--- src/rtl/beep_sequencer_pkg.sv ---
// Shared definitions for the beep sequencer: mode encodings and the
// per-channel FSM state type.
package beep_sequencer_pkg;

  localparam logic [1:0] MODE_CONT  = 2'd0;
  localparam logic [1:0] MODE_GATED = 2'd1;
  localparam logic [1:0] MODE_BURST = 2'd2;
  localparam logic [1:0] MODE_RSVD  = 2'd3;

  typedef enum logic [1:0] {
    ST_IDLE = 2'd0,
    ST_ON   = 2'd1,
    ST_OFF  = 2'd2
  } beep_state_e;

endpackage

--- src/rtl/beep_sequencer_channel.sv ---
// One tone channel: IDLE/ON/OFF sequencer with a private tick prescaler,
// a half-period counter for the square wave, a duration counter and a beep counter.
module beep_channel
  import beep_sequencer_pkg::*;
#(
  parameter int TICK_DIV = 1000,
  parameter int HALF_W   = 16,
  parameter int TIME_W   = 12,
  parameter int CNT_W    = 4
) (
  input  logic              clk,
  input  logic              rst,
  input  logic              start,
  input  logic              stop,
  input  logic [1:0]        mode,
  input  logic [HALF_W-1:0] half_period,
  input  logic [TIME_W-1:0] on_time,
  input  logic [TIME_W-1:0] off_time,
  input  logic [CNT_W-1:0]  beep_cnt,
  output logic              tone,
  output logic              tone_next,
  output logic              busy,
  output logic              done
);

  localparam int TICK_W = (TICK_DIV > 1) ? $clog2(TICK_DIV) : 1;
  localparam logic [TICK_W-1:0] TICK_LAST = TICK_W'(TICK_DIV - 1);

  beep_state_e       state_q, state_d;
  logic [1:0]        mode_q, mode_d;
  logic [HALF_W-1:0] half_q, half_d;
  logic [TIME_W-1:0] on_q, on_d;
  logic [TIME_W-1:0] off_q, off_d;
  logic [CNT_W-1:0]  cnt_q, cnt_d;
  logic [HALF_W-1:0] half_cnt_q, half_cnt_d;
  logic [TICK_W-1:0] tick_q, tick_d;
  logic [TIME_W-1:0] dur_q, dur_d;
  logic [CNT_W-1:0]  beeps_q, beeps_d;
  logic              tone_q, tone_d;
  logic              done_q, done_d;

  logic [TIME_W-1:0] cur_dur;
  logic              window_end;

  // A zero duration behaves as one tick, so the window ends on the first tick.
  always_comb begin
    cur_dur    = (state_q == ST_OFF) ? off_q : on_q;
    window_end = (tick_q == TICK_LAST) &&
                 ((cur_dur == '0) || (dur_q == cur_dur - TIME_W'(1)));
  end

  always_comb begin
    state_d    = state_q;
    mode_d     = mode_q;
    half_d     = half_q;
    on_d       = on_q;
    off_d      = off_q;
    cnt_d      = cnt_q;
    half_cnt_d = half_cnt_q;
    tick_d     = tick_q;
    dur_d      = dur_q;
    beeps_d    = beeps_q;
    tone_d     = tone_q;
    done_d     = 1'b0;

    if (stop) begin
      state_d    = ST_IDLE;
      tone_d     = 1'b0;
      half_cnt_d = '0;
      tick_d     = '0;
      dur_d      = '0;
      beeps_d    = '0;
    end else if (start && (mode != MODE_RSVD)) begin
      mode_d     = mode;
      half_d     = half_period;
      on_d       = on_time;
      off_d      = off_time;
      cnt_d      = beep_cnt;
      half_cnt_d = '0;
      tick_d     = '0;
      dur_d      = '0;
      beeps_d    = '0;
      if ((mode == MODE_BURST) && (beep_cnt == '0)) begin
        state_d = ST_IDLE;
        tone_d  = 1'b0;
        done_d  = 1'b1;
      end else begin
        state_d = ST_ON;
        tone_d  = (half_period != '0);
      end
    end else begin
      case (state_q)
        ST_ON: begin
          if (half_q == '0) begin
            tone_d = 1'b0;
          end else if (half_cnt_q == half_q - HALF_W'(1)) begin
            tone_d     = ~tone_q;
            half_cnt_d = '0;
          end else begin
            half_cnt_d = half_cnt_q + HALF_W'(1);
          end
          // Continuous mode holds ON indefinitely, so its timers stay parked.
          if (mode_q != MODE_CONT) begin
            if (tick_q == TICK_LAST) begin
              tick_d = '0;
              dur_d  = dur_q + TIME_W'(1);
            end else begin
              tick_d = tick_q + TICK_W'(1);
            end
            if (window_end) begin
              tick_d     = '0;
              dur_d      = '0;
              half_cnt_d = '0;
              tone_d     = 1'b0;
              if ((mode_q == MODE_BURST) && (beeps_q == cnt_q - CNT_W'(1))) begin
                state_d = ST_IDLE;
                done_d  = 1'b1;
                beeps_d = '0;
              end else begin
                state_d = ST_OFF;
                if (mode_q == MODE_BURST) begin
                  beeps_d = beeps_q + CNT_W'(1);
                end
              end
            end
          end
        end
        ST_OFF: begin
          tone_d = 1'b0;
          if (tick_q == TICK_LAST) begin
            tick_d = '0;
            dur_d  = dur_q + TIME_W'(1);
          end else begin
            tick_d = tick_q + TICK_W'(1);
          end
          if (window_end) begin
            tick_d     = '0;
            dur_d      = '0;
            half_cnt_d = '0;
            state_d    = ST_ON;
            tone_d     = (half_q != '0);
          end
        end
        default: begin
          tone_d = 1'b0;
        end
      endcase
    end
  end

  always_ff @(posedge clk or posedge rst) begin
    if (rst) begin
      state_q    <= ST_IDLE;
      mode_q     <= '0;
      half_q     <= '0;
      on_q       <= '0;
      off_q      <= '0;
      cnt_q      <= '0;
      half_cnt_q <= '0;
      tick_q     <= '0;
      dur_q      <= '0;
      beeps_q    <= '0;
      tone_q     <= 1'b0;
      done_q     <= 1'b0;
    end else begin
      state_q    <= state_d;
      mode_q     <= mode_d;
      half_q     <= half_d;
      on_q       <= on_d;
      off_q      <= off_d;
      cnt_q      <= cnt_d;
      half_cnt_q <= half_cnt_d;
      tick_q     <= tick_d;
      dur_q      <= dur_d;
      beeps_q    <= beeps_d;
      tone_q     <= tone_d;
      done_q     <= done_d;
    end
  end

  assign tone      = tone_q;
  assign tone_next = tone_d;
  assign busy      = (state_q != ST_IDLE);
  assign done      = done_q;

endmodule

--- src/rtl/beep_sequencer.sv ---
// Multi-channel beep/tone sequencer: NUM_CH independent channels plus a
// registered OR of all tone outputs.
module beep_sequencer
  import beep_sequencer_pkg::*;
#(
  parameter int NUM_CH   = 2,
  parameter int TICK_DIV = 1000,
  parameter int HALF_W   = 16,
  parameter int TIME_W   = 12,
  parameter int CNT_W    = 4
) (
  input  logic                     clk,
  input  logic                     rst,
  input  logic [NUM_CH-1:0]        start,
  input  logic [NUM_CH-1:0]        stop,
  input  logic [2*NUM_CH-1:0]      mode,
  input  logic [HALF_W*NUM_CH-1:0] half_period,
  input  logic [TIME_W*NUM_CH-1:0] on_time,
  input  logic [TIME_W*NUM_CH-1:0] off_time,
  input  logic [CNT_W*NUM_CH-1:0]  beep_cnt,
  output logic [NUM_CH-1:0]        tone,
  output logic                     tone_mix,
  output logic [NUM_CH-1:0]        busy,
  output logic [NUM_CH-1:0]        done
);

  logic [NUM_CH-1:0] tone_next;
  logic              tone_mix_q;

  for (genvar ch = 0; ch < NUM_CH; ch++) begin : g_ch
    beep_channel #(
      .TICK_DIV (TICK_DIV),
      .HALF_W   (HALF_W),
      .TIME_W   (TIME_W),
      .CNT_W    (CNT_W)
    ) u_channel (
      .clk         (clk),
      .rst         (rst),
      .start       (start[ch]),
      .stop        (stop[ch]),
      .mode        (mode[2*ch +: 2]),
      .half_period (half_period[HALF_W*ch +: HALF_W]),
      .on_time     (on_time[TIME_W*ch +: TIME_W]),
      .off_time    (off_time[TIME_W*ch +: TIME_W]),
      .beep_cnt    (beep_cnt[CNT_W*ch +: CNT_W]),
      .tone        (tone[ch]),
      .tone_next   (tone_next[ch]),
      .busy        (busy[ch]),
      .done        (done[ch])
    );
  end

  // Built from each channel's next tone so the mix updates on the same edge as the tone bits.
  always_ff @(posedge clk or posedge rst) begin
    if (rst) begin
      tone_mix_q <= 1'b0;
    end else begin
      tone_mix_q <= |tone_next;
    end
  end

  assign tone_mix = tone_mix_q;

endmodule
--- config.mk ---
export PLATFORM = ihp-sg13g2
export DESIGN_NAME = beep_sequencer
export DESIGN_NICKNAME = d
export VERILOG_FILES = /design/src/rtl/beep_sequencer_pkg.sv /design/src/rtl/beep_sequencer_channel.sv /design/src/rtl/beep_sequencer.sv
export SDC_FILE = /design/constraint.sdc
export NUM_CORES = 1
export LEC_CHECK = 0
export ABC_CLOCK_PERIOD_IN_PS = 2900
export BUFFER_PORTS_ARGS = -buffer_cell sg13g2_buf_1
export CELL_PAD_IN_SITES_DETAIL_PLACEMENT = 2
export CELL_PAD_IN_SITES_GLOBAL_PLACEMENT = 2
export CORE_AREA = 18 18 279 282
export CTS_CLUSTER_DIAMETER = 80
export CTS_CLUSTER_SIZE = 4
export DETAILED_ROUTE_END_ITERATION = 8
export DIE_AREA = 0 0 297 300
export PLACE_DENSITY_LB_ADDON = 0.1
export SYNTH_ARGS = -nofsm -noshare
export SYNTH_HDL_FRONTEND = slang
export SYNTH_HIERARCHICAL = 1
export SYNTH_SLANG_ARGS = --single-unit
--- constraint.sdc ---
create_clock -name clk -period 2.9 [get_ports clk]
set_clock_uncertainty 0.1 [all_clocks]
set_input_delay 0.87 -clock clk [delete_from_list [all_inputs] [get_ports clk]]
set_output_delay 0.87 -clock clk [all_outputs]
set_load 0.01 [all_outputs]
==> metrics.md, run 1 <==
| Metric | Value |
|---|---|
| Number of buffers added on ports | `between 100 and 150` |
| Worst vdd ir | `between 3000 and 4000 uV` |
| Most frequent cells in the layout | `dfrbpq_1 (185), buf_1 (182), mux2_1 (138)` |
| Routed Wire Length | `about 45,000 um` |
| Final setup fails | `0` |
| CTS tree | `built` |
| Post-route ant nets | `0` |
| Core area | `~70,000 um^2` |
| CTS max path bufs | `3` |
| RSZ-0062 raised after global routing | `no` |
| Inserted Clock Buffers | `a little under 50` |
| CP max FO | `8` |
| Critical Path AT | `between 2 and 3 ns` |
| Period utilisation layout | `0.902` |
| Synth Area per Inst | `around 17 um^2` |
| CP Class | `flop to flop` |
| Mapped Area | `~20,000 um^2` |
| Initial antenna violation count | `0` |
| Max Clk Rate | `382 MHz` |
| Required time worst endpoint | `between 3 and 4 ns` |
| Total nets after synthesis | `about 1,300` |
| Final Hold Viols | `0` |
| YS warnings | `5` |
| Worst-case reg-to-reg path depth | `12` |
| Worst hold endpoint | `g_ch[0].u_channel/beeps_q[3]$_DFFE_PP0P_` |
| Cells after Synth | `1,166` |
| Min cycle time layout | `approximately 2.6 ns` |
| Worst min-delay path startpoint | `g_ch[0].u_channel/beeps_q[3]$_DFFE_PP0P_` |
| Hold crit path type | `flop to flop` |
| Hold-fix buffers at CTS | `0` |
| Drt initial violations | `376` |
| Final slew viol count | `0` |
| Pin count of the biggest net entering global routing | `17` |
| Reg2reg end | `g_ch[0].u_channel/half_cnt_q[14]$_DFFE_PP0P_` |
| Max_cap viols | `0` |
| Die H | `about 300 um` |
| Total power | `0.00714 W` |
| Slew headroom | `0.814` |
| Hpwl dp | `~35,000 um` |
| WL Metal2 | `between 20,000 and 30,000 um` |
| Fraction of layout cells with a size suffix above 1 | `0.0648` |
| Clock sink count | `approximately 190` |
| H-tree levels | `5` |
| Setup TNS | `0 ns` |
| CP Capture Type | `flop` |
| # rows | `between 60 and 70` |
| Max-fanout violation count | `1` |
| Status | `finished, violations left` |
| Routed wl Metal4 | `238 um` |
| Yosys reg bits | `185` |
| Vias | `between 8,000 and 9,000` |
| Remaining DRCs | `0` |
| Startpoint class of the critical path | `flop` |
| Worst reg2reg path startpoint | `g_ch[0].u_channel/state_q[0]$_DFFE_PP0P_` |
| Root buf cell | `buf_8` |
| Die Area | `89,100 um^2` |
| Layout net count | `about 1,400` |
| Via density | `~6.5` |
| Drt wl/cell | `~33 um` |
| Io pins | `about 110` |
| Chip width | `297 um` |
| Hold Crit Depth | `2` |
| Metal3 routed WL | `between 15,000 and 20,000 um` |
| Grt ovf | `0` |
| P_leak | `about 2900 nW` |
| Power Density | `between 300 and 400 nW/um^2` |
| Drt first pass iters | `6` |
| Fillers | `4,624` |
| Final Wtd Congestion | `0.499` |
| Sequential area share after synthesis | `0.449` |
| Worst slew pin tran | `about 0.47 ns` |
| Commonest non-fill, non-tap cell in the layout | `dfrbpq_1` |
| P&R area growth vs syn | `11.0%` |
| Initial Util | `0.297` |
| Vias in the first global route | `about 9,900` |
| Worst skew pair latency | `0.38 ns` |
| Gr usage total | `0.0670` |
| Reg2reg setup slack | `approximately 0.28 ns` |
| Share of Yosys cell area claimed by the top area cell type | `0.449` |
| Synth area leader | `dfrbpq_1` |
| Inserted Diodes | `0` |
| Worst setup path startpoint | `g_ch[0].u_channel/state_q[0]$_DFFE_PP0P_` |
| Dominant cells by area after synthesis | `dfrbpq_1 (45%), mux2_1 (12%), xor2_1 (4.4%), xnor2_1 (4.0%), nor2_1 (3.3%)` |
| Clock transition at the registers of the reported paths | `around 0.030 ns` |
| First-pass GRT wire length | `about 70,000 um` |
| Tap Count | `0` |
| Failing checks | `fanout limit` |
| Yosys cell types | `37` |
## synth_stat cells, drive strengths merged
cell type / count
dfrbpq: 185
mux2: 140
nor2: 103
buf: 76
nand2: 65
xor2: 61
xnor2: 55
nand3: 47
nor4: 45
inv: 43
nor3: 43
o21ai: 42
a21oi: 39
nand4: 30
or2: 30
nor2b: 24
nand2b: 20
or3: 18
a21o: 17
and3: 17
and2: 15
a221oi: 13
nand3b: 12
a22oi: 9
or4: 9
and4: 8
## report_power, final
| group | internal, W | switching, W | total [W] |
|---|---|---|---|
| registers | 0.00373 | 0.000167 | 0.00389 |
| logic | 0.000386 | 0.000352 | 0.000738 |
| clock network | 0.00165 | 0.000862 | 0.00251 |
| total | 0.00576 | 0.00138 | 0.00714 |
## routing by layer
layer | track usage | up-vias | part of all wire
Metal1 | - | 4563 | -
Metal2 | 0.170 | 4107 | 0.56
Metal3 | 0.105 | 56 | 0.43
Metal4 | 0 | 2 | 0.0053
Metal5 | 0 | - | 0.000045
## flip-flops by register name, summed over array words and instances, names as in the netlist
register and cells:
g_ch.u_channel/beeps_q 8, g_ch.u_channel/cnt_q 8, g_ch.u_channel/done 2, g_ch.u_channel/dur_q 24, g_ch.u_channel/half_cnt_q 32, g_ch.u_channel/half_q 32, g_ch.u_channel/mode_q 4, g_ch.u_channel/off_q 24
g_ch.u_channel/on_q 24, g_ch.u_channel/state_q 4, g_ch.u_channel/tick_q 20, g_ch.u_channel/tone 2, tone_mix 1
## worst max path at each step
stage                                                               to  slack (ns)  cells past startpoint
after floorplan               g_ch[0].u_channel/beeps_q[0]$_DFFE_PP0P_        0.13                      1
after global placement          g_ch[1].u_channel/dur_q[2]$_DFFE_PP0P_        0.21                     12
after detailed placement        g_ch[1].u_channel/dur_q[1]$_DFFE_PP0P_        0.11                     12
after CTS                       g_ch[1].u_channel/dur_q[1]$_DFFE_PP0P_        0.08                     12
after global routing      g_ch[0].u_channel/half_cnt_q[12]$_DFFE_PP0P_        0.02                     12
final                     g_ch[0].u_channel/half_cnt_q[14]$_DFFE_PP0P_        0.28                     12
## area by class of cell
cell class | instances | area [um^2] | area share
clock buffer | 49 | 1500 | 0.0671
clock inverter | 7 | 38.1 | 0.00170
inverter | 43 | 234 | 0.0104
multi-input combinational | 862 | 10100 | 0.450
sequential | 185 | 9060 | 0.405
timing repair buffer | 197 | 1490 | 0.0666
## what timing repair did
item | 4_1_cts | 5_1_grt
endpoints found under the setup margin | 0 | 27
gates resized for setup | 0 | 2
setup buffers | 0 | 6
## metrics by stage
stage / std cells / hold WS, ns / utilization / instance area, um^2 / setup slack (ns)
global route: 1343 / 0.247 / 0.330 / 22400 / 0.0249
CTS: 1337 / 0.231 / 0.329 / 22300 / 0.0810
finish: 1343 / 0.227 / 0.330 / 22400 / 0.283
global placement: 1281 / 0.215 / 0.306 / 20800 / 0.208
floorplan: 1166 / 0.189 / - / 20200 / 0.134
detailed placement: 1281 / 0.219 / 0.306 / 20800 / 0.108
## kinds of logic after synthesis
kind of cell | count (synthesis) | share of synthesized area
and+or+nand+nor | 486 | 0.228
muxes | 140 | 0.126
buffers and inverters | 119 | 0.0527
xor gates and xnor gates | 116 | 0.0834
AOI/OAI and AO/OA | 120 | 0.0613
DFF | 185 | 0.449
## worst max-delay path, stage by stage, from the launching register on
cell,delay [ns]
dfrbpq_1,0.22
nand2b_2,0.16
buf_1,0.19
mux2_1,0.22
nor4_2,0.20
nand2b_1,0.16
xnor2_1,0.11
nand4_1,0.19
o21ai_1,0.24
a21o_1,0.25
or2_2,0.21
buf_2,0.17
nor2_1,0.06
No activity file was read; power rests on OpenSTA's default activity.
==> run 2, diff against run 1 <==
SETUP_SLACK_MARGIN = 0.3   (was default)
==> metrics.md, run 2 (synthesis results as in run 1) <==
| Metric | Value |
|---|---|
| Vias | `8,630 (-1.1%)` |
| Status | `finished, violations left` |
| Chip width | `297 um (unchanged)` |
| Vias in the first global route | `9,891 (-0.030%)` |
| Hpwl dp | `34,800 um (-1.0%)` |
| Startpoint class of the critical path | `flop` |
| Max-fanout violation count | `1 (unchanged)` |
| Drt wl/cell | `32.8 um (-1.5%)` |
| Worst-case reg-to-reg path depth | `14 (+2)` |
| Drt first pass iters | `4 (-2)` |
| Crit path largest cell delay | `0.22 ns (-0.03 ns)` |
| Die H | `300 um (unchanged)` |
| Die Area | `89,100 um^2 (unchanged)` |
| Hold-fix buffers at CTS | `0 (unchanged)` |
| Clock sink count | `185 (unchanged)` |
| Final Hold Viols | `0 (unchanged)` |
| Min cycle time layout | `2.42 ns (-0.197 ns)` |
| CP Class | `flop to flop` |
| Total power | `0.00713 W (-0.12%)` |
| Worst Setup Slack, final | `0.481 ns (+0.197 ns)` |
| P&R area growth vs syn | `11.4%` |
| Period utilisation layout | `0.834 (-0.0680)` |
| Commonest non-fill, non-tap cell in the layout | `dfrbpq_1` |
| Clock transition at the registers of the reported paths | `0.03 ns (about the same)` |
| Grt ovf | `0 (unchanged)` |
| Final Wtd Congestion | `0.496 (-0.56%)` |
| Initial antenna violation count | `0 (unchanged)` |
| Worst vdd ir | `4100 uV (+23%)` |
| RSZ-0062 raised after global routing | `no` |
| Root buf cell | `buf_8` |
| # rows | `69 (unchanged)` |
| Final setup fails | `0 (unchanged)` |
| Via density | `6.38 (-1.8%)` |
| CTS tree | `built` |
| Remaining DRCs | `0 (unchanged)` |
| Crit-path cells | `nor2b_2, buf_2, buf_1, mux2_1, xor2_1, or3_1, o21ai_1, buf_2, nand4_1, buf_2, a221oi_1, buf_2, nand3_1, a221oi_1` |
| Worst skew pair latency | `0.38 ns (about the same)` |
| Crit-path most repeated cell | `buf_2` |
| Worst slew pin tran | `0.428 ns (-0.0377 ns)` |
| CP max FO | `7 (-1)` |
| Hold Crit Depth | `1 (-1)` |
| Max_cap viols | `0 (unchanged)` |
| Core area | `68,000 um^2 (unchanged)` |
| Required time worst endpoint | `3.04 ns (-0.03 ns)` |
| Setup TNS | `0 ns (unchanged)` |
| Layout net count | `1,445 (+0.63%)` |
| H-tree levels | `5 (unchanged)` |
| Top flop regs | `g_ch.u_channel/half_cnt_q (32), g_ch.u_channel/half_q (32)` |
| Inserted Diodes | `0 (unchanged)` |
| Pin count of the biggest net entering global routing | `17 (unchanged)` |
| Fraction of layout cells with a size suffix above 1 | `0.0791 (+0.0144)` |
| Initial Util | `0.297 (unchanged)` |
| CP Capture Type | `flop` |
| Post-route ant nets | `0 (unchanged)` |
| Most frequent cells in the layout | `dfrbpq_1 (184), buf_1 (178), mux2_1 (138)` |
| Critical Path AT | `2.56 ns (-0.22 ns)` |
| Slew headroom | `0.829 (+0.0150)` |
| First-pass GRT wire length | `69,300 um (-1.0%)` |
| Worst Hold Slack | `0.227 ns (-0.00000300 ns)` |
| Inserted Clock Buffers | `49 (unchanged)` |
| Io pins | `105 (unchanged)` |
| Fillers | `4,654 (+0.65%)` |
| Routed Wire Length | `44,300 um (-0.88%)` |
| Max Clk Rate | `413 MHz (+8.2%)` |
| Power Density | `317 nW/um^2 (-0.53%)` |
| Failing checks | `fanout limit` |
| P_leak | `2910 nW (-0.44%)` |
| Hold crit path type | `flop to flop` |
| CTS max path bufs | `3 (unchanged)` |
| Number of buffers added on ports | `104 (unchanged)` |
| Pre-CTS setup slack | `0.150 ns (+0.0430 ns)` |
| Drt initial violations | `305 (-19%)` |
| Gr usage total | `0.0663 (-0.000671)` |
| Final slew viol count | `0 (unchanged)` |
| CP max stage cell | `dfrbpq_2` |
| Tap Count | `0 (unchanged)` |
==> run 2: final timing paths <==
| kind | end | startpoint | slack (ns) |
|---|---|---|---|
| max in group asynchronous | g_ch[0].u_channel/half_q[11]$_DFFE_PP0P_ | rst | 1.39 |
| worst min-delay path | g_ch[0].u_channel/cnt_q[3]$_DFFE_PP0P_ | g_ch[0].u_channel/cnt_q[3]$_DFFE_PP0P_ | 0.23 |
| min in group asynchronous | tone_mix$_DFF_PP0_ | rst | 0.63 |
| worst min register to register | g_ch[0].u_channel/cnt_q[3]$_DFFE_PP0P_ | g_ch[0].u_channel/cnt_q[3]$_DFFE_PP0P_ | 0.23 |
| worst max-delay path | g_ch[1].u_channel/state_q[1]$_DFFE_PP0P_ | g_ch[1].u_channel/state_q[1]$_DFFE_PP0P_ | 0.48 |
| worst max register to register | g_ch[1].u_channel/state_q[1]$_DFFE_PP0P_ | g_ch[1].u_channel/state_q[1]$_DFFE_PP0P_ | 0.48 |
==> run 2: cell type report <==
| cell class | count | area (um^2) | share of cell area |
|---|---|---|---|
| timing repair buffer | 206 | 1560 | 0.0692 |
| inverter | 43 | 238 | 0.0106 |
| clock inverter | 7 | 38.1 | 0.00169 |
| sequential | 185 | 9060 | 0.403 |
| multi-input combinational | 862 | 10100 | 0.449 |
| clock buffer | 49 | 1500 | 0.0669 |
==> run 2: worst max-delay path, delay by kind of cell, from the launching register on <==
| kind | cells | cell delay (ns) |
|---|---|---|
| flops | 1 | 0.22 |
| simple gates | 4 | 0.56 |
| compound gates | 3 | 0.40 |
| buf+inv | 5 | 0.69 |
| xor+xnor | 1 | 0.11 |
| mux | 1 | 0.20 |
==> run 2: metal layers <==
layer	up-vias	global-route usage	routed length [um]
Metal5	-	0	0
Metal4	0	0	25
Metal3	14	0.103	19100
Metal2	4029	0.170	25200
Metal1	4587	-	-
==> run 2: where the power goes <==
group / switching [W] / total [W] / internal, W
registers: 0.000168 / 0.00389 / 0.00373
clock network: 0.000851 / 0.00250 / 0.00165
logic: 0.000353 / 0.000740 / 0.000387
total: 0.00137 / 0.00713 / 0.00576
==> run 2: timing repair <==
item,4_1_cts,5_1_grt
pin swaps,1,7
endpoints found under the setup margin,42,55
setup buffers,5,11
cloned,0,0
resized for setup,1,13
==> run 2: per-stage QoR <==
stage / util / std cells / cell area, um^2
4_1_cts: 0.329 / 1341 / 22400
3_3_place_gp: 0.306 / 1280 / 20800
5_1_grt: 0.331 / 1352 / 22500
2_1_floorplan: - / 1166 / 20200
6_report: 0.331 / 1352 / 22500
3_5_place_dp: 0.306 / 1280 / 20800
==> run 3, diff against run 2 <==
ABC_CLOCK_PERIOD_IN_PS = 1940   (was 2900)
clock period = 1.94 ns   (was 2.9 ns; I/O delays follow)
==> metrics.md, run 3 (synthesis results as in run 1) <==
| Metric | Value |
|---|---|
| Status | `finished, violations left` |
| Failing checks | `fanout limit, setup timing` |
| Io pins | `105 (unchanged)` |
| Startpoint class of the critical path | `flop` |
| Initial Util | `0.297 (unchanged)` |
| Vias | `9,500 (+10%)` |
| Vias in the first global route | `10,700 (+8.6%)` |
| Reg2reg setup slack | `-0.36 ns (-0.84 ns)` |
| CP delay by family, top | `buffers and inverters` |
| Period utilisation layout | `1.18 (+0.349)` |
| Grt ovf | `0 (unchanged)` |
| Min cycle time layout | `2.30 ns (-0.124 ns)` |
| Worst-case reg-to-reg path depth | `21 (+7)` |
| Power Density | `425 nW/um^2 (+34%)` |
| Post-route non-filler standard cell count | `1,612 (+19%)` |
| Pin count of the biggest net entering global routing | `17 (unchanged)` |
| P_leak | `2750 nW (-5.8%)` |
| Max Clk Rate | `436 MHz (+5.4%)` |
| Drt wl/cell | `29.9 um (-8.7%)` |
| Routed wl Metal4 | `224 um (+800%)` |
| CP Capture Type | `flop` |
| Hpwl dp | `37,800 um (+8.6%)` |
| Final Hold Viols | `0 (unchanged)` |
| Inserted Diodes | `0 (unchanged)` |
| Number of buffers added on ports | `104 (unchanged)` |
| Inserted Clock Buffers | `49 (unchanged)` |
| Chip width | `297 um (unchanged)` |
| Root buf cell | `buf_8` |
| Final slew viol count | `0 (unchanged)` |
| First-pass GRT wire length | `74,800 um (+8.0%)` |
| Hold Crit Depth | `2 (+1)` |
| Die H | `300 um (unchanged)` |
| Hold crit path type | `flop to flop` |
| Gr usage total | `0.0715 (+0.00520)` |
| Post-route ant nets | `0 (unchanged)` |
| H-tree levels | `5 (unchanged)` |
| Total power | `0.0110 W (+54%)` |
| Worst path bufs/invs | `15 (+10)` |
| CP max stage cell | `dfrbpq_2` |
| Worst reg2reg path startpoint | `g_ch[1].u_channel/state_q[0]$_DFFE_PP0P_` |
| Max-fanout violation count | `1 (unchanged)` |
| Metal3 routed WL | `20,000 um (+5.0%)` |
| Hold-fix buffers at CTS | `0 (unchanged)` |
| Fillers | `4,560 (-2.0%)` |
| Crit-path cells | `nand2b_2, buf_8, buf_8, buf_1, buf_1, buf_1, buf_1, buf_1, buf_1, buf_1, buf_2, buf_2, buf_2, o21ai_1, buf_2, nand2b_1, a221oi_1, buf_2, or3_1, buf_8, a21oi_2` |
| Slew headroom | `0.877 (+0.0475)` |
| Via density | `5.89 (-7.7%)` |
| Worst vdd ir | `7670 uV (+87%)` |
| Clock sink count | `185 (unchanged)` |
| CP max FO | `8 (+1)` |
| Final setup fails | `83 (+83)` |
| Worst Hold Slack | `0.222 ns (-0.00515 ns)` |
| Worst Setup Slack, final | `-0.356 ns (-0.836 ns)` |
| Crit-path most repeated cell | `buf_1` |
| Core area | `68,000 um^2 (unchanged)` |
| Pre-CTS setup slack | `-0.368 ns (-0.518 ns)` |
| Required time worst endpoint | `2.10 ns (-0.94 ns)` |
| Crit path largest cell delay | `0.21 ns (about the same)` |
| Worst slew pin tran | `0.309 ns (-0.119 ns)` |
| Critical Path AT | `2.46 ns (-0.10 ns)` |
| Critical path depth in cells | `21 (+7)` |
| Remaining DRCs | `0 (unchanged)` |
| Worst min-delay path startpoint | `g_ch[0].u_channel/tick_q[4]$_DFFE_PP0P_` |
| Routed Wire Length | `48,200 um (+8.8%)` |
| WL Metal2 | `28,000 um (+11%)` |
| Die Area | `89,100 um^2 (unchanged)` |
| Worst hold endpoint | `g_ch[0].u_channel/tick_q[4]$_DFFE_PP0P_` |
| # rows | `69 (unchanged)` |
| Most frequent cells in the layout | `buf_1 (357), dfrbpq_1 (181), mux2_1 (134)` |
| Fraction of layout cells with a size suffix above 1 | `0.172 (+0.0933)` |
| Drt initial violations | `403 (+32%)` |
| Worst skew pair latency | `0.38 ns (about the same)` |
| Tap Count | `0 (unchanged)` |
| RSZ-0062 raised after global routing | `yes` |
| Commonest non-fill, non-tap cell in the layout | `buf_1` |
| Top flop regs | `g_ch.u_channel/half_cnt_q (32), g_ch.u_channel/half_q (32)` |
| Clock transition at the registers of the reported paths | `0.03 ns (about the same)` |
| Initial antenna violation count | `0 (unchanged)` |
| CTS max path bufs | `3 (unchanged)` |
| Drt first pass iters | `4 (unchanged)` |
| Max_cap viols | `0 (unchanged)` |
| Reg2reg end | `g_ch[1].u_channel/half_cnt_q[4]$_DFFE_PP0P_` |
| CP Class | `flop to flop` |
| CTS tree | `built` |
| Layout net count | `1,705 (+18%)` |
| P&R area growth vs syn | `28.1%` |
| Final Wtd Congestion | `0.505 (+1.7%)` |
| Placed cell count | `1,494 (+17%)` |
-- run 3: worst max path at each step --
stage / to / from
3_5_place_dp: g_ch[1].u_channel/beeps_q[1]$_DFFE_PP0P_ / g_ch[1].u_channel/state_q[0]$_DFFE_PP0P_
4_1_cts: g_ch[1].u_channel/beeps_q[1]$_DFFE_PP0P_ / g_ch[1].u_channel/state_q[1]$_DFFE_PP0P_
6_report: g_ch[1].u_channel/half_cnt_q[4]$_DFFE_PP0P_ / g_ch[1].u_channel/state_q[0]$_DFFE_PP0P_
2_1_floorplan: g_ch[0].u_channel/dur_q[11]$_DFFE_PP0P_ / mode[0]
5_1_grt: g_ch[0].u_channel/beeps_q[0]$_DFFE_PP0P_ / g_ch[0].u_channel/state_q[0]$_DFFE_PP0P_
3_3_place_gp: tone_mix$_DFF_PP0_ / g_ch[1].u_channel/state_q[0]$_DFFE_PP0P_
-- run 3: through the flow --
stage                     setup TNS (ns)  cell area, um^2   util
after floorplan                    -1.76            20600      -
after global routing              -37.52            25900  0.380
after CTS                         -16.25            25400  0.373
after global placement            -18.09            23100  0.339
final                             -24.28            25900  0.380
after detailed placement          -21.21            23100  0.339
-- run 3: tightest hold or removal path, cell delays in order, from the launching register on --
cell and delay (ns):
dfrbpq_1 0.18, o21ai_1 0.05, a21oi_1 0.05
-- run 3: layout make-up --
| type | instances | area, um^2 | area share |
|---|---|---|---|
| inverter | 43 | 265 | 0.0102 |
| sequential | 185 | 9070 | 0.351 |
| clock buffer | 49 | 1500 | 0.0582 |
| clock inverter | 7 | 38.1 | 0.00147 |
| timing repair buffer | 466 | 4420 | 0.171 |
| multi-input combinational | 862 | 10600 | 0.408 |
-- run 3: routing by layer --
metal | up-vias | GRT usage | part of all wire
Metal4 | 0 | 0 | 0.0046
Metal5 | - | 0 | 0
Metal1 | 5125 | - | -
Metal2 | 4341 | 0.186 | 0.58
Metal3 | 34 | 0.109 | 0.41
-- run 3: what timing repair did --
action                     4_1_cts  5_1_grt
gates resized for setup         73       47
pin swaps                       44       33
setup buffers                   42       20
setup endpoints to repair       80       89
-- run 3: where the power goes --
group          switching (W)  internal [W]  total (W)
clock                0.00128       0.00246    0.00374
sequential          0.000184       0.00557    0.00575
combinational       0.000692      0.000801    0.00149
